===== src/rtl/class_hvec_seq.sv =====
// Class hypervector sequencer: walks the class ROM class by class, frame by
// frame, and streams each captured frame with its tags over valid/ready.
module class_hvec_seq #(
    parameter int DI_PARALLEL_W_BITS = 64,
    parameter int NUM_CLASSES        = 8,
    parameter int NUM_FRAMES         = 3,
    parameter int CLASS_ID_W         = 3,
    parameter int FRAME_IDX_W        = 2
) (
    input  logic                          clk,
    input  logic                          rst,
    input  logic                          start,
    input  logic                          abort,
    output logic                          busy,
    output logic                          done,
    output logic [CLASS_ID_W-1:0]         frame_id,
    output logic [FRAME_IDX_W-1:0]        frame_index,
    input  logic [DI_PARALLEL_W_BITS-1:0] class_vec_in,
    output logic                          out_valid,
    input  logic                          out_ready,
    output logic [DI_PARALLEL_W_BITS-1:0] out_data,
    output logic [CLASS_ID_W-1:0]         out_class_id,
    output logic [FRAME_IDX_W-1:0]        out_frame_index,
    output logic                          out_last_frame,
    output logic                          out_last
);

    localparam logic [1:0] S_IDLE  = 2'd0;
    localparam logic [1:0] S_RUN   = 2'd1;
    localparam logic [1:0] S_DRAIN = 2'd2;
    localparam logic [1:0] S_DONE  = 2'd3;

    localparam logic [CLASS_ID_W-1:0]  LAST_CLASS = CLASS_ID_W'(NUM_CLASSES - 1);
    localparam logic [FRAME_IDX_W-1:0] LAST_FRAME = FRAME_IDX_W'(NUM_FRAMES - 1);

    logic [1:0]                    r_state;
    logic                          r_settle;
    logic [CLASS_ID_W-1:0]         r_cid;
    logic [FRAME_IDX_W-1:0]        r_fidx;
    logic [DI_PARALLEL_W_BITS-1:0] r_data;
    logic [CLASS_ID_W-1:0]         r_tag_cid;
    logic [FRAME_IDX_W-1:0]        r_tag_fidx;
    logic                          r_valid;
    logic                          r_last_frame;
    logic                          r_last;

    logic w_in_run;
    logic w_in_drain;
    logic w_abort;
    logic w_hs;
    logic w_load;
    logic w_frame_end;
    logic w_class_end;
    logic w_final;

    assign w_in_run    = (r_state == S_RUN);
    assign w_in_drain  = (r_state == S_DRAIN);
    assign w_abort     = abort && (w_in_run || w_in_drain);
    assign w_hs        = r_valid && out_ready;
    // The first RUN cycle only lets the ROM address settle; no capture.
    assign w_load      = w_in_run && !r_settle && !abort
                         && (!r_valid || out_ready);
    assign w_frame_end = (r_fidx == LAST_FRAME);
    assign w_class_end = (r_cid == LAST_CLASS);
    assign w_final     = w_frame_end && w_class_end;

    always_ff @(posedge clk or posedge rst) begin
        if (rst) begin
            r_state  <= S_IDLE;
            r_settle <= 1'b0;
        end else begin
            case (r_state)
                S_IDLE: begin
                    if (start) begin
                        r_state  <= S_RUN;
                        r_settle <= 1'b1;
                    end
                end
                S_RUN: begin
                    r_settle <= 1'b0;
                    if (abort) begin
                        r_state <= S_IDLE;
                    end else if (w_load && w_final) begin
                        r_state <= S_DRAIN;
                    end
                end
                S_DRAIN: begin
                    if (abort) begin
                        r_state <= S_IDLE;
                    end else if (w_hs) begin
                        r_state <= S_DONE;
                    end
                end
                S_DONE: begin
                    r_state <= S_IDLE;
                end
                default: begin
                    r_state <= S_IDLE;
                end
            endcase
        end
    end

    // ROM address counters; they stop on the final address rather than wrap.
    always_ff @(posedge clk or posedge rst) begin
        if (rst) begin
            r_cid  <= '0;
            r_fidx <= '0;
        end else if (r_state == S_IDLE && start) begin
            r_cid  <= '0;
            r_fidx <= '0;
        end else if (w_load && !w_final) begin
            if (w_frame_end) begin
                r_fidx <= '0;
                r_cid  <= r_cid + 1'b1;
            end else begin
                r_fidx <= r_fidx + 1'b1;
            end
        end
    end

    always_ff @(posedge clk or posedge rst) begin
        if (rst) begin
            r_data     <= '0;
            r_tag_cid  <= '0;
            r_tag_fidx <= '0;
        end else if (w_load) begin
            r_data     <= class_vec_in;
            r_tag_cid  <= r_cid;
            r_tag_fidx <= r_fidx;
        end
    end

    // Abort wins over a coincident handshake: that beat is dropped.
    always_ff @(posedge clk or posedge rst) begin
        if (rst) begin
            r_valid      <= 1'b0;
            r_last_frame <= 1'b0;
            r_last       <= 1'b0;
        end else if (w_abort) begin
            r_valid      <= 1'b0;
            r_last_frame <= 1'b0;
            r_last       <= 1'b0;
        end else if (w_load) begin
            r_valid      <= 1'b1;
            r_last_frame <= w_frame_end;
            r_last       <= w_final;
        end else if (w_in_drain && w_hs) begin
            r_valid <= 1'b0;
            r_last  <= 1'b0;
        end
    end

    assign busy            = w_in_run || w_in_drain;
    assign done            = (r_state == S_DONE);
    assign frame_id        = r_cid;
    assign frame_index     = r_fidx;
    assign out_valid       = r_valid;
    assign out_data        = r_data;
    assign out_class_id    = r_tag_cid;
    assign out_frame_index = r_tag_fidx;
    assign out_last_frame  = r_last_frame;
    assign out_last        = r_last;

endmodule


===== config.mk =====
export PLATFORM = ihp-sg13g2
export DESIGN_NAME = class_hvec_seq
export DESIGN_NICKNAME = d
export VERILOG_FILES = /design/src/rtl/class_hvec_seq.sv
export SDC_FILE = /design/constraint.sdc
export NUM_CORES = 1
export LEC_CHECK = 0
export BUFFER_PORTS_ARGS = -buffer_cell sg13g2_buf_2
export CORE_AREA = 24 24 126 149
export CTS_BUF_LIST = sg13g2_buf_8
export CTS_CLUSTER_SIZE = 6
export DETAILED_ROUTE_END_ITERATION = 6
export DIE_AREA = 0 0 150 173
export GPL_ROUTABILITY_DRIVEN = 0
export GPL_TIMING_DRIVEN = 0
export HOLD_SLACK_MARGIN = 0.08
export PLACE_DENSITY = 0.81
export SLEW_MARGIN = 20
export SYNTH_ARGS = -nofsm -noshare
export SYNTH_HDL_FRONTEND = slang
export SYNTH_SLANG_ARGS = --single-unit

===== constraint.sdc =====
create_clock -name clk -period 2.3 [get_ports clk]
set_input_delay 0.345 -clock clk [delete_from_list [all_inputs] [get_ports clk]]
set_output_delay 0.345 -clock clk [all_outputs]
set_load 0.01 [all_outputs]

# After elaboration in Yosys (flattened, before gate mapping)

Cells that the tools add are included.

Register bits after elaboration: 80
Bits in latches: 0
Memory bits (writable): 0
Memory bits (read-only): 0
Output and inout bits: 79
Word-level logic and storage cells: 66
Memories: 0

Add/subtract/negate cells: 2
Multipliers: 0
Div/mod/pow operators: 0
$lt $le $gt $ge: 0
Eq/ne operators: 8
Shifts and indexed selects: 0
Mux-type cells: 21
Bitwise operators: 0
Reductions and logical operators: 25

Operators with widths:

| kind                | count |
|---|---|
| $mux 2              | 8 |
| $logic_and 1x1->1   | 10 |
| $mux 3              | 3 |
| $mux 1              | 8 |
| $pmux 2 s4          | 1 |
| $reduce_bool 2->1   | 4 |
| $eq 2x2->1 const B  | 3 |
| $ne 3x2->1 const B  | 2 |
| $logic_not 1->1     | 4 |
| $reduce_and 2->1    | 2 |
| $add 3x1->3 const B | 1 |
| $eq 3x3->1 const B  | 1 |
| $reduce_and 3->1    | 1 |
| $reduce_bool 3->1   | 1 |
| $add 2x1->2 const B | 1 |
| $eq 2x1->1 const B  | 1 |
| $logic_not 2->1     | 1 |
| $logic_or 1x1->1    | 2 |
| $ne 2x2->1 const B  | 1 |
| $pmux 1 s2          | 1 |

# Longest topological paths before layout

Gate-level depths: netlist (run 1).

Depth after elaboration: 8
Mapped depth: 8
Gate-level depth less buffers: 4

# Worst setup path after synthesis (run 1)

Ideal clock, no wire load.

Kind: input -> register
From: input port abort
To: register r_tag_cid[0], in the netlist out_class_id[0]
Setup time: 0.118 ns
Data arrival time: 1.062 ns
Required time: 2.182 ns
Setup slack: 1.120 ns
Stages: 7
Buffers on the path: 4
Cell sequence: buf_8 -> or2_1 -> or3_1 -> buf_4 -> buf_16 -> buf_16 -> mux2_1

Longest elaborated chain between the ends: 3

RTL lines:

| what                 | line | source |
|---|---|---|
| start, declared      | 13   | `input logic abort,` |
| $logic_not 1->1      | 61   | `assign w_load = w_in_run && !r_settle && !abort` |
| $logic_and 1x1->1    | 61   |  |
| $logic_and 1x1->1    | 62   | `&& (!r_valid \|\| out_ready);` |
| end signal, assigned | 129  | `r_tag_cid <= r_cid;` |
| end, declared        | 41   | `logic [CLASS_ID_W-1:0] r_tag_cid;` |

Every way passes these cells.
A chain may end at the register's enable or synchronous reset.

# Worst setup path after layout (run 1)

From: register r_state[1]
To: register r_data[54], in the netlist out_data[54]

Longest elaborated chain between the ends: 4

RTL lines:

| what                            | line | source |
|---|---|---|
| start, declared                 | 36   | `logic [1:0] r_state;` |
| start signal, assigned          | 69   | `r_state <= S_IDLE;` |
| start signal, assigned          | 75   | `r_state <= S_RUN;` |
| start signal, assigned          | 82   | `r_state <= S_IDLE;` |
| $eq 2x1->1                      | 56   | `assign w_in_run = (r_state == S_RUN);` |
| $logic_and 1x1->1 (2 in series) | 61   |  |
| $logic_and 1x1->1               | 62   |  |
| end signal, assigned            | 128  | `r_data <= class_vec_in;` |
| end, declared                   | 40   | `logic [DI_PARALLEL_W_BITS-1:0] r_data;` |

Every way passes these cells.

==> out/metrics.cfg, run 1 <==
[status]
status = complete, but fails checks
violations = max-fanout violations

[global_route]
gr-total-overflow = 0
grt_pass1_wl_mm = 19.8
first_global_vias = 2545
grtUsageTotal = 0.0715
grt_start_max_net_pins = 17
antenna_found_initial = 0

[cells_and_area]
antenna_cells = 0
fin_area_sq_um = 7920
syn_to_final_growth_pct = 31.7
layout_common_cells = buf_2 (146), dfrbpq_1 (80), mux2_1 (67), buf_1 (25), buf_8 (19)
final_common_cell = buf_2
drive_gt1_frac = 0.431
nFillCells = 589
nets = 479
fin_cells = 408

[sta]
drv_fanout = 1
finClkSkew_ns = 0.00579
finalCritPeriodShare = 0.776
timing_hold_violations_final = 0
maxSlewViolCount = 0
period_needed_ns = 1.78
max_slew.worst_pin.slew_ns = 0.280
fmax_mhz = 561
slew_headroom = 0.888
timing.hold.ws_ns = 0.289
rsz0062_at_grt = false
setup_viol = 0

[worst_setup_path]
critical_path_required_ns = 2.41
endpoint = out_data[54]$_DFFE_PP0P_
cp-start-kind = flop
rr_startpoint = r_state[1]$_DFFE_PP0P_
arrival_ns = 1.89
cp_max_fo = 8
r2r_end = out_data[54]$_DFFE_PP0P_
reg2reg_depth = 10
r2r_slack_ns = 0.52
critPathKind = flop to flop
crit_start = r_state[1]$_DFFE_PP0P_
end_kind = flop

[floorplan]
io_pins = 148
initial_core_util = 0.488
die_h_microns = 173
coreArea_sq_um = 12300
taps = 0
die_w_microns = 150
placementRows = 32
die_area_sq_um = 26000

[logic_synthesis]
syn_area_per_cell_sq_um = 27.3
synthDistinctLibCells = 25
syn_area_sq_um = 6010
syn-num-nets = 289
yosysWarnings = 1
yosysSeqAreaShare = 0.652
synth_seq_cells = 80
synth_cells = 220

[clock_network]
tritoncts = built
clkTransAtPathRegs_ns = 0.03
postCtsSetupRepairBufs = 0
clock_path_buffers = 2
hold_buffers = 0
clock-root-buffer = buf_8
cts_made_buffers = 17
insertion_delay_ns = 0.22
htreeDepth = 4
cts.sinks = 80
cts_resized = 0

[drt]
wl_mm = 13.7
ant_nets = 0
drtIter0Drc = 94
vias_per_cell = 5.63
vias = 2295
first_pass_iters = 4
drc = 0
drt-wirelength-per-cell_microns = 33.5

[placement]
dp_hpwl_mm = 11.3
placed_area_sq_um = 7520
io_buffer_count = 146
dpl.cell_count = 391

[job]
maxCapViolCount = 0

[hold_path]
hold_path.class = flop to flop

[power_and_ir_drop]
p_leak_nw = 338
irDropWorstVdd_mv = 5.71
power.density_nw_per_um2 = 599

## per-layer routing
metal   wire length (microns)  GRT usage
Metal4                    124          0
Metal5                      0          0
Metal2                   7800      0.186
Metal3                   5750      0.107
## where the power goes
group	internal, mW	total, mW	switching (mW)
Sequential	2.61	2.79	0.179
Clock	0.537	0.881	0.344
Combinational	0.621	1.07	0.445
## kinds of logic (layout without fill, tap and decap cells)
kind of cell,after synthesis,after routing,share of synthesized area
multiplexers,67,67,0.202
AND/OR/NAND/NOR,37,37,0.0595
flip-flops,80,80,0.652
buffers and inverters,18,206,0.0580
AO/OA/AOI/OAI,18,18,0.0281
## sequential cells by signal (all words and copies together), names as in the netlist
register         cells
r_settle             1
out_class_id         3
out_frame_index      2
frame_index          2
out_last             1
frame_id             3
out_valid            1
out_data            64
out_last_frame       1
r_state              2
## cell type report
class                   instances  area, sq um  area share
inverters                       6         32.7     0.00413
clock buffers                  17          401      0.0507
repair buffers                171         1510       0.190
plain buffers                  12          316      0.0399
multi-input cells             122         1740       0.220
flip-flops and latches         80         3920       0.495
## cell usage after synthesis (all sizes together)
cell | count | area, sq um
nand2b | 6 | 54.4
nor3 | 3 | 27.2
and3 | 1 | 12.7
nand2 | 6 | 43.5
dfrbpq | 80 | 3920
o21ai | 5 | 45.4
a21oi | 11 | 99.8
or2 | 3 | 27.2
or3 | 2 | 25.4
nor4 | 3 | 43.5
nand4 | 2 | 21.8
nor2 | 4 | 29.0
a21o | 1 | 12.7
nor2b | 3 | 27.2
mux2 | 67 | 1220
buf | 12 | 316
inv | 6 | 32.7
and4 | 1 | 14.5
nand3b | 1 | 12.7
and2 | 1 | 9.07
nand3 | 1 | 9.07
a22oi | 1 | 10.8
## critical path, cell delays in order (launching register included)
cell and delay (ns):
dfrbpq_1 0.19, buf_8 0.07, buf_1 0.14, nand2b_1 0.15, or3_1 0.10, buf_4 0.12
buf_16 0.08, buf_1 0.24, buf_16 0.15, buf_1 0.20, mux2_1 0.21
## how the worst min path moves through the flow
stage                                           start                           to  slack [ns]  cells after the start
after floorplan                  r_settle$_DFFE_PP0P_         r_settle$_DFFE_PP0P_        0.28                      2
after global placement    out_class_id[1]$_DFFE_PP0P_  out_class_id[1]$_DFFE_PP0P_        0.27                      2
after detailed placement  out_class_id[1]$_DFFE_PP0P_  out_class_id[1]$_DFFE_PP0P_        0.28                      2
after CTS                 out_class_id[1]$_DFFE_PP0P_  out_class_id[1]$_DFFE_PP0P_        0.29                      2
after global routing                 class_vec_in[46]     out_data[46]$_DFFE_PP0P_        0.28                      2
final                     out_class_id[1]$_DFFE_PP0P_  out_class_id[1]$_DFFE_PP0P_        0.29                      2
## through the flow
step / setup TNS [ns] / setup slack, ns / util / total power, mW
after detailed placement: 0 / 0.339 / 0.611 / 3.90
after floorplan: 0 / 0.359 / - / 3.30
after CTS: 0 / 0.494 / 0.643 / 4.79
final: 0 / 0.516 / 0.643 / 4.74
after global placement: -11.72 / -0.162 / 0.596 / 3.86
after global routing: 0 / 0.388 / 0.643 / 4.94
(Power assumes the default switching activity.)
==> run 2, diff against run 1 <==
CORE_AREA = 24 24 131 155   (was 24 24 126 149)
DIE_AREA = 0 0 155 179   (was 0 0 150 173)
PLACE_DENSITY = 0.78   (was 0.81)
clock period = 1.55 ns   (was 2.3 ns; I/O delays follow)
==> out/metrics.cfg, run 2 (same netlist as run 1, synthesis figures left out) <==
[cells_and_area]
syn_to_final_growth_pct = 32.3  ; was 31.7%
final_common_cell = buf_2  ; unchanged
fin_cells = 409  ; was 408
antenna_cells = 0  ; unchanged
utilization = 0.581  ; was 0.643
fin_area_sq_um = 7950  ; was 7920 sq um
drive_gt1_frac = 0.450  ; was 0.431
layout_common_cells = buf_2 (150), dfrbpq_1 (80), mux2_1 (67), buf_1 (20), buf_8 (19)  ; was buf_2 (146), dfrbpq_1 (80), mux2_1 (67), buf_1 (25), buf_8 (19)
largest_reg_flops = 64  ; unchanged
nets = 480  ; was 479

[sta]
setup_viol = 0  ; unchanged
finClkSkew_ns = 0.00184  ; was 0.00579 ns
maxSlewViolCount = 0  ; unchanged
finalCritPeriodShare = 0.929  ; was 0.776
finalWorstSetupSlack_ns = 0.110  ; was 0.516 ns
slew_headroom = 0.893  ; was 0.888
fmax_mhz = 694  ; was 561 MHz
rsz0062_at_grt = false  ; unchanged
drv_fanout = 1  ; unchanged
period_needed_ns = 1.44  ; was 1.78 ns
tns_ns = 0  ; unchanged
timing.hold.ws_ns = 0.200  ; was 0.289 ns
max_slew.worst_pin.slew_ns = 0.269  ; was 0.280 ns
timing_hold_violations_final = 0  ; unchanged

[worst_setup_path]
end_kind = flop  ; unchanged
cp-start-kind = flop  ; unchanged
crit_path_top_delay_cell = dfrbpq_1  ; was buf_1
critical_path_required_ns = 1.66  ; was 2.41 ns
cp_max_fo = 8  ; unchanged
worstPathCellList = buf_8, buf_2, nand2b_1, or3_1, buf_4, buf_16, buf_4, buf_16, buf_2, mux2_1  ; was buf_8, buf_1, nand2b_1, or3_1, buf_4, buf_16, buf_1, buf_16, buf_1, mux2_1
arrival_ns = 1.55  ; was 1.89 ns
cp_top_family = buffers and inverters  ; unchanged
path_buf_inv = 7  ; unchanged
slowest_delay_ns = 0.19  ; was 0.24 ns
critPathKind = flop to flop  ; unchanged

[drt]
vias_per_cell = 5.60  ; was 5.63
drc = 0  ; unchanged
first_pass_iters = 4  ; unchanged
ant_nets = 0  ; unchanged
drt-wirelength-per-cell_microns = 33.2  ; was 33.5 microns
vias = 2289  ; was 2295
drtIter0Drc = 71  ; was 94
wl_mm = 13.6  ; was 13.7 mm

[placement]
io_buffer_count = 146  ; unchanged
placed_area_sq_um = 7520  ; about the same
dpl.cell_count = 391  ; unchanged
dp_hpwl_mm = 11.2  ; was 11.3 mm
dp_slack_ns = -0.434  ; was 0.339 ns

[floorplan]
placementRows = 34  ; was 32
die_w_microns = 155  ; was 150 microns
io_pins = 148  ; unchanged
die_h_microns = 179  ; was 173 microns
coreArea_sq_um = 13700  ; was 12300 sq um
initial_core_util = 0.439  ; was 0.488
die_area_sq_um = 27700  ; was 26000 sq um
taps = 0  ; unchanged

[clock_network]
hold_buffers = 0  ; unchanged
clock-root-buffer = buf_8  ; unchanged
clkTransAtPathRegs_ns = 0.03  ; about the same
insertion_delay_ns = 0.22  ; about the same
clock_path_buffers = 2  ; unchanged
tritoncts = built  ; unchanged
htreeDepth = 4  ; unchanged
cts.sinks = 80  ; unchanged
cts_made_buffers = 17  ; unchanged

[power_and_ir_drop]
p_leak_nw = 417  ; was 338 nW
p_sw_frac = 0.205  ; was 0.204
p_comb_frac = 0.228  ; was 0.225
p_sw_mw = 1.44  ; was 0.968 mW
power.density_nw_per_um2 = 886  ; was 599 nW/um^2
power.share.clock = 0.183  ; was 0.186
seq_power_share = 0.588  ; was 0.589
internal_power_mw = 5.61  ; was 3.77 mW
fin_total_pwr_mw = 7.05  ; was 4.74 mW
irDropWorstVdd_mv = 6.28  ; was 5.71 mV

[global_route]
grt_start_max_net_pins = 17  ; unchanged
antenna_found_initial = 0  ; unchanged
gr-total-overflow = 0  ; unchanged
grtUsageTotal = 0.0666  ; was 0.0715
first_global_vias = 2538  ; was 2545
grt_pass1_wl_mm = 19.5  ; was 19.8 mm

[hold_path]
hold_path.class = primary input to flop  ; was flop to flop

[job]
maxCapViolCount = 0  ; unchanged

[status]
violations = max-fanout violations  ; unchanged
status = complete, but fails checks  ; unchanged

-- run 2: path summary, 6_finish.rpt --
path / startpoint / end / slack (ns) / cells after the start
worst max-delay path: r_state[1]$_DFFE_PP0P_ / out_data[55]$_DFFE_PP0P_ / 0.11 / 10
worst min-delay path: class_vec_in[47] / out_data[47]$_DFFE_PP0P_ / 0.20 / 2
worst max register to register: r_state[1]$_DFFE_PP0P_ / out_data[55]$_DFFE_PP0P_ / 0.11 / 10
worst min register to register: out_class_id[2]$_DFFE_PP0P_ / out_class_id[2]$_DFFE_PP0P_ / 0.28 / 2
max in group asynchronous: rst / out_data[17]$_DFFE_PP0P_ / 0.21 / 7
min in group asynchronous: rst / out_data[7]$_DFFE_PP0P_ / 0.34 / 3
-- run 2: power by group through the flow --
stage,clock (mW),sequential [mW],combinational [mW]
6_report,1.29,4.15,1.61
5_1_grt,1.40,4.22,1.74
2_1_floorplan,0,4.29,0.596
4_1_cts,1.32,4.16,1.64
3_3_place_gp,0,4.15,1.58
3_5_place_dp,0,4.17,1.63
-- run 2: per-layer routing --
| metal | track usage | up-vias | share of wire | routed length (microns) |
|---|---|---|---|---|
| Metal1 | - | 1222 | - | - |
| Metal2 | 0.168 | 1065 | 0.56 | 7620 |
| Metal3 | 0.105 | 2 | 0.44 | 5960 |
| Metal4 | 0 | 0 | 0.00022 | 3 |
| Metal5 | 0 | - | 0 | 0 |
-- run 2: final cells by class --
type / instances / area (sq um)
clock buffers: 17 / 401
repair buffers: 172 / 1530
multi-input cells: 122 / 1750
inverters: 6 / 34.5
plain buffers: 12 / 316
fillers: 723 / 5740
flip-flops and latches: 80 / 3920
-- run 2: timing repair --
item | CTS | global route
setup endpoints to repair | 29 | 13
setup buffers | 1 | 0
resized for setup | 7 | 2
-- run 2: worst register-to-register path, delay by kind of cell, from the launching register on --
| kind | cells | stage delay [ns] |
|---|---|---|
| buf+inv | 7 | 0.77 |
| flops | 1 | 0.19 |
| mux | 1 | 0.18 |
| simple gates | 2 | 0.19 |
==> run 3, diff against run 2 <==
--- a/config.mk
+++ b/config.mk
@@ -7,9 +7,9 @@
 export LEC_CHECK = 0
 export BUFFER_PORTS_ARGS = -buffer_cell sg13g2_buf_2
-export CORE_AREA = 24 24 131 155
+export CORE_AREA = 18 18 125 149
 export CTS_BUF_LIST = sg13g2_buf_8
 export CTS_CLUSTER_SIZE = 6
 export DETAILED_ROUTE_END_ITERATION = 6
-export DIE_AREA = 0 0 155 179
+export DIE_AREA = 0 0 143 167
 export GPL_ROUTABILITY_DRIVEN = 0
 export GPL_TIMING_DRIVEN = 0
==> constraint.sdc (replaced) <==
create_clock -name clk -period 1.55 [get_ports clk]
set_input_delay 0.31 -clock clk [delete_from_list [all_inputs] [get_ports clk]]
set_output_delay 0.31 -clock clk [all_outputs]
set_load 0.01 [all_outputs]
==> out/metrics.cfg, run 3 (same netlist as run 1, synthesis figures left out) <==
[cells_and_area]
nets = 480  ; unchanged
nFillCells = 693  ; was 723
drive_gt1_frac = 0.450  ; unchanged
utilization = 0.581  ; about the same
final_common_cell = buf_2  ; unchanged
multi_input_comb_area_sq_um = 1750  ; unchanged
fin_area_sq_um = 7960  ; was 7950 sq um
largest_reg_flops = 64  ; unchanged
antenna_cells = 0  ; unchanged
layout_common_cells = buf_2 (149), dfrbpq_1 (80), mux2_1 (67), buf_1 (20), buf_8 (19)  ; was buf_2 (150), dfrbpq_1 (80), mux2_1 (67), buf_1 (20), buf_8 (19)
syn_to_final_growth_pct = 32.4  ; was 32.3%
seqCellArea_sq_um = 3920  ; unchanged

[global_route]
gr-total-overflow = 0  ; unchanged
first_global_vias = 2529  ; was 2538
grt_pass1_wl_mm = 18.4  ; was 19.5 mm
grtUsageTotal = 0.0708  ; was 0.0666
grt_start_max_net_pins = 17  ; unchanged
antenna_found_initial = 0  ; unchanged

[clock_network]
clkTransAtPathRegs_ns = 0.03  ; about the same
cts.sinks = 80  ; unchanged
tritoncts = built  ; unchanged
htreeDepth = 4  ; unchanged
hold_buffers = 0  ; unchanged
clock-root-buffer = buf_8  ; unchanged
cts_made_buffers = 17  ; unchanged
insertion_delay_ns = 0.22  ; about the same
clock_path_buffers = 2  ; unchanged

[job]
maxCapViolCount = 0  ; unchanged

[power_and_ir_drop]
power.density_nw_per_um2 = 881  ; was 886 nW/um^2
fin_total_pwr_mw = 7.01  ; was 7.05 mW
irDropWorstVdd_mv = 7.82  ; was 6.28 mV
p_leak_nw = 423  ; was 417 nW

[worst_setup_path]
reg2reg_depth = 10  ; unchanged
arrival_ns = 1.55  ; about the same
r2r_slack_ns = 0.12  ; was 0.11 ns
end_kind = flop  ; unchanged
critical_path_required_ns = 1.65  ; was 1.66 ns
cp_max_fo = 8  ; unchanged
r2r_end = out_data[51]$_DFFE_PP0P_  ; was out_data[55]$_DFFE_PP0P_
critPathKind = primary input to flop  ; was flop to flop
cp-start-kind = primary input  ; was flop
rr_startpoint = r_state[1]$_DFFE_PP0P_  ; unchanged

[drt]
drt-wirelength-per-cell_microns = 30.4  ; was 33.2 microns
routed-wl-metal4_microns = 41  ; was 3 microns
drtIter0Drc = 104  ; was 71
wl_metal3_mm = 5.50  ; was 5.96 mm
vias = 2254  ; was 2289
ant_nets = 0  ; unchanged
vias_per_cell = 5.51  ; was 5.60
drc = 0  ; unchanged
metal2_length_mm = 6.90  ; was 7.62 mm
first_pass_iters = 4  ; unchanged
wl_mm = 12.4  ; was 13.6 mm

[sta]
finClkSkew_ns = 0.00372  ; was 0.00184 ns
slew_headroom = 0.897  ; was 0.893
fmax_mhz = 694  ; about the same
max_slew.worst_pin.slew_ns = 0.259  ; was 0.269 ns
maxSlewViolCount = 0  ; unchanged
finalCritPeriodShare = 0.929  ; about the same
setup_viol = 0  ; unchanged
drv_fanout = 1  ; unchanged
period_needed_ns = 1.44  ; about the same
timing_hold_violations_final = 0  ; unchanged
finalWorstSetupSlack_ns = 0.110  ; about the same
rsz0062_at_grt = false  ; unchanged

[floorplan]
die_area_sq_um = 23900  ; was 27700 sq um
die_h_microns = 167  ; was 179 microns
taps = 0  ; unchanged
io_pins = 148  ; unchanged
initial_core_util = 0.439  ; unchanged
placementRows = 34  ; unchanged
coreArea_sq_um = 13700  ; unchanged
die_w_microns = 143  ; was 155 microns

[hold_path]
hold_depth = 2  ; unchanged
hp-start = class_vec_in[46]  ; was class_vec_in[47]
holdPathEnd = out_data[46]$_DFFE_PP0P_  ; was out_data[47]$_DFFE_PP0P_
hold_path.class = primary input to flop  ; unchanged

[status]
violations = max-fanout violations  ; unchanged
status = complete, but fails checks  ; unchanged

[placement]
dp_slack_ns = -0.510  ; was -0.434 ns
placed_area_sq_um = 7520  ; unchanged
io_buffer_count = 146  ; unchanged
dp_hpwl_mm = 10.1  ; was 11.2 mm

==> run 3: cell types whose count changed in the layout (fill, tap and decap cells not counted) <==
cell   change
buf_2      -1
buf_4      +1
==> run 3: layout make-up <==
type | instances | share of cell area
flip-flops and latches | 80 | 0.493
repair buffers | 172 | 0.194
inverters | 6 | 0.00433
multi-input cells | 122 | 0.219
plain buffers | 12 | 0.0397
clock buffers | 17 | 0.0504
==> run 3: report_power, final <==
group | internal [mW] | switching (mW)
logic | 0.930 | 0.636
clock network | 0.796 | 0.502
registers | 3.88 | 0.265
total | 5.61 | 1.40
==> run 3: stage by stage <==
step	hold slack [ns]	setup TNS, ns	cells
2_1_floorplan	0.275	0	220
3_3_place_gp	0.272	-0.00225	366
3_5_place_dp	0.277	-11.56	391
4_1_cts	0.263	0	409
5_1_grt	0.240	0	409
6_report	0.277	0	409
==> run 3: per-layer routing <==
metal   global-route usage  up-vias  share of wire
Metal3               0.110       12           0.44
Metal4                   0        0         0.0033
Metal5                   0        -              0
Metal2               0.180     1026           0.55
Metal1                   -     1216              -
==> run 3: timing repair <==
item,CTS,global route
endpoints found under the setup margin,29,21
endpoints found under the hold margin,0,0
resized for setup,6,4
setup buffers,1,0
==> run 3: worst max-delay path, cell delays in order <==
cell,delay [ns]
buf_8,0.05
buf_1,0.14
or2_1,0.16
or3_1,0.12
buf_4,0.12
buf_16,0.08
buf_4,0.14
buf_16,0.10
buf_2,0.13
mux2_1,0.18
==> run 3: worst max path at each step <==
stage                                 startpoint                       end  slack (ns)
after floorplan                              rst   frame_id[0]$_DFFE_PP0P_        0.34
after global placement                       rst  out_data[23]$_DFFE_PP0P_     -0.0009
after detailed placement                   abort  out_data[59]$_DFFE_PP0P_       -0.51
after CTS                 r_state[1]$_DFFE_PP0P_  out_data[45]$_DFFE_PP0P_        0.05
after global routing      r_state[1]$_DFFE_PP0P_  out_data[60]$_DFFE_PP0P_        0.01
final                                      abort  out_data[51]$_DFFE_PP0P_        0.11
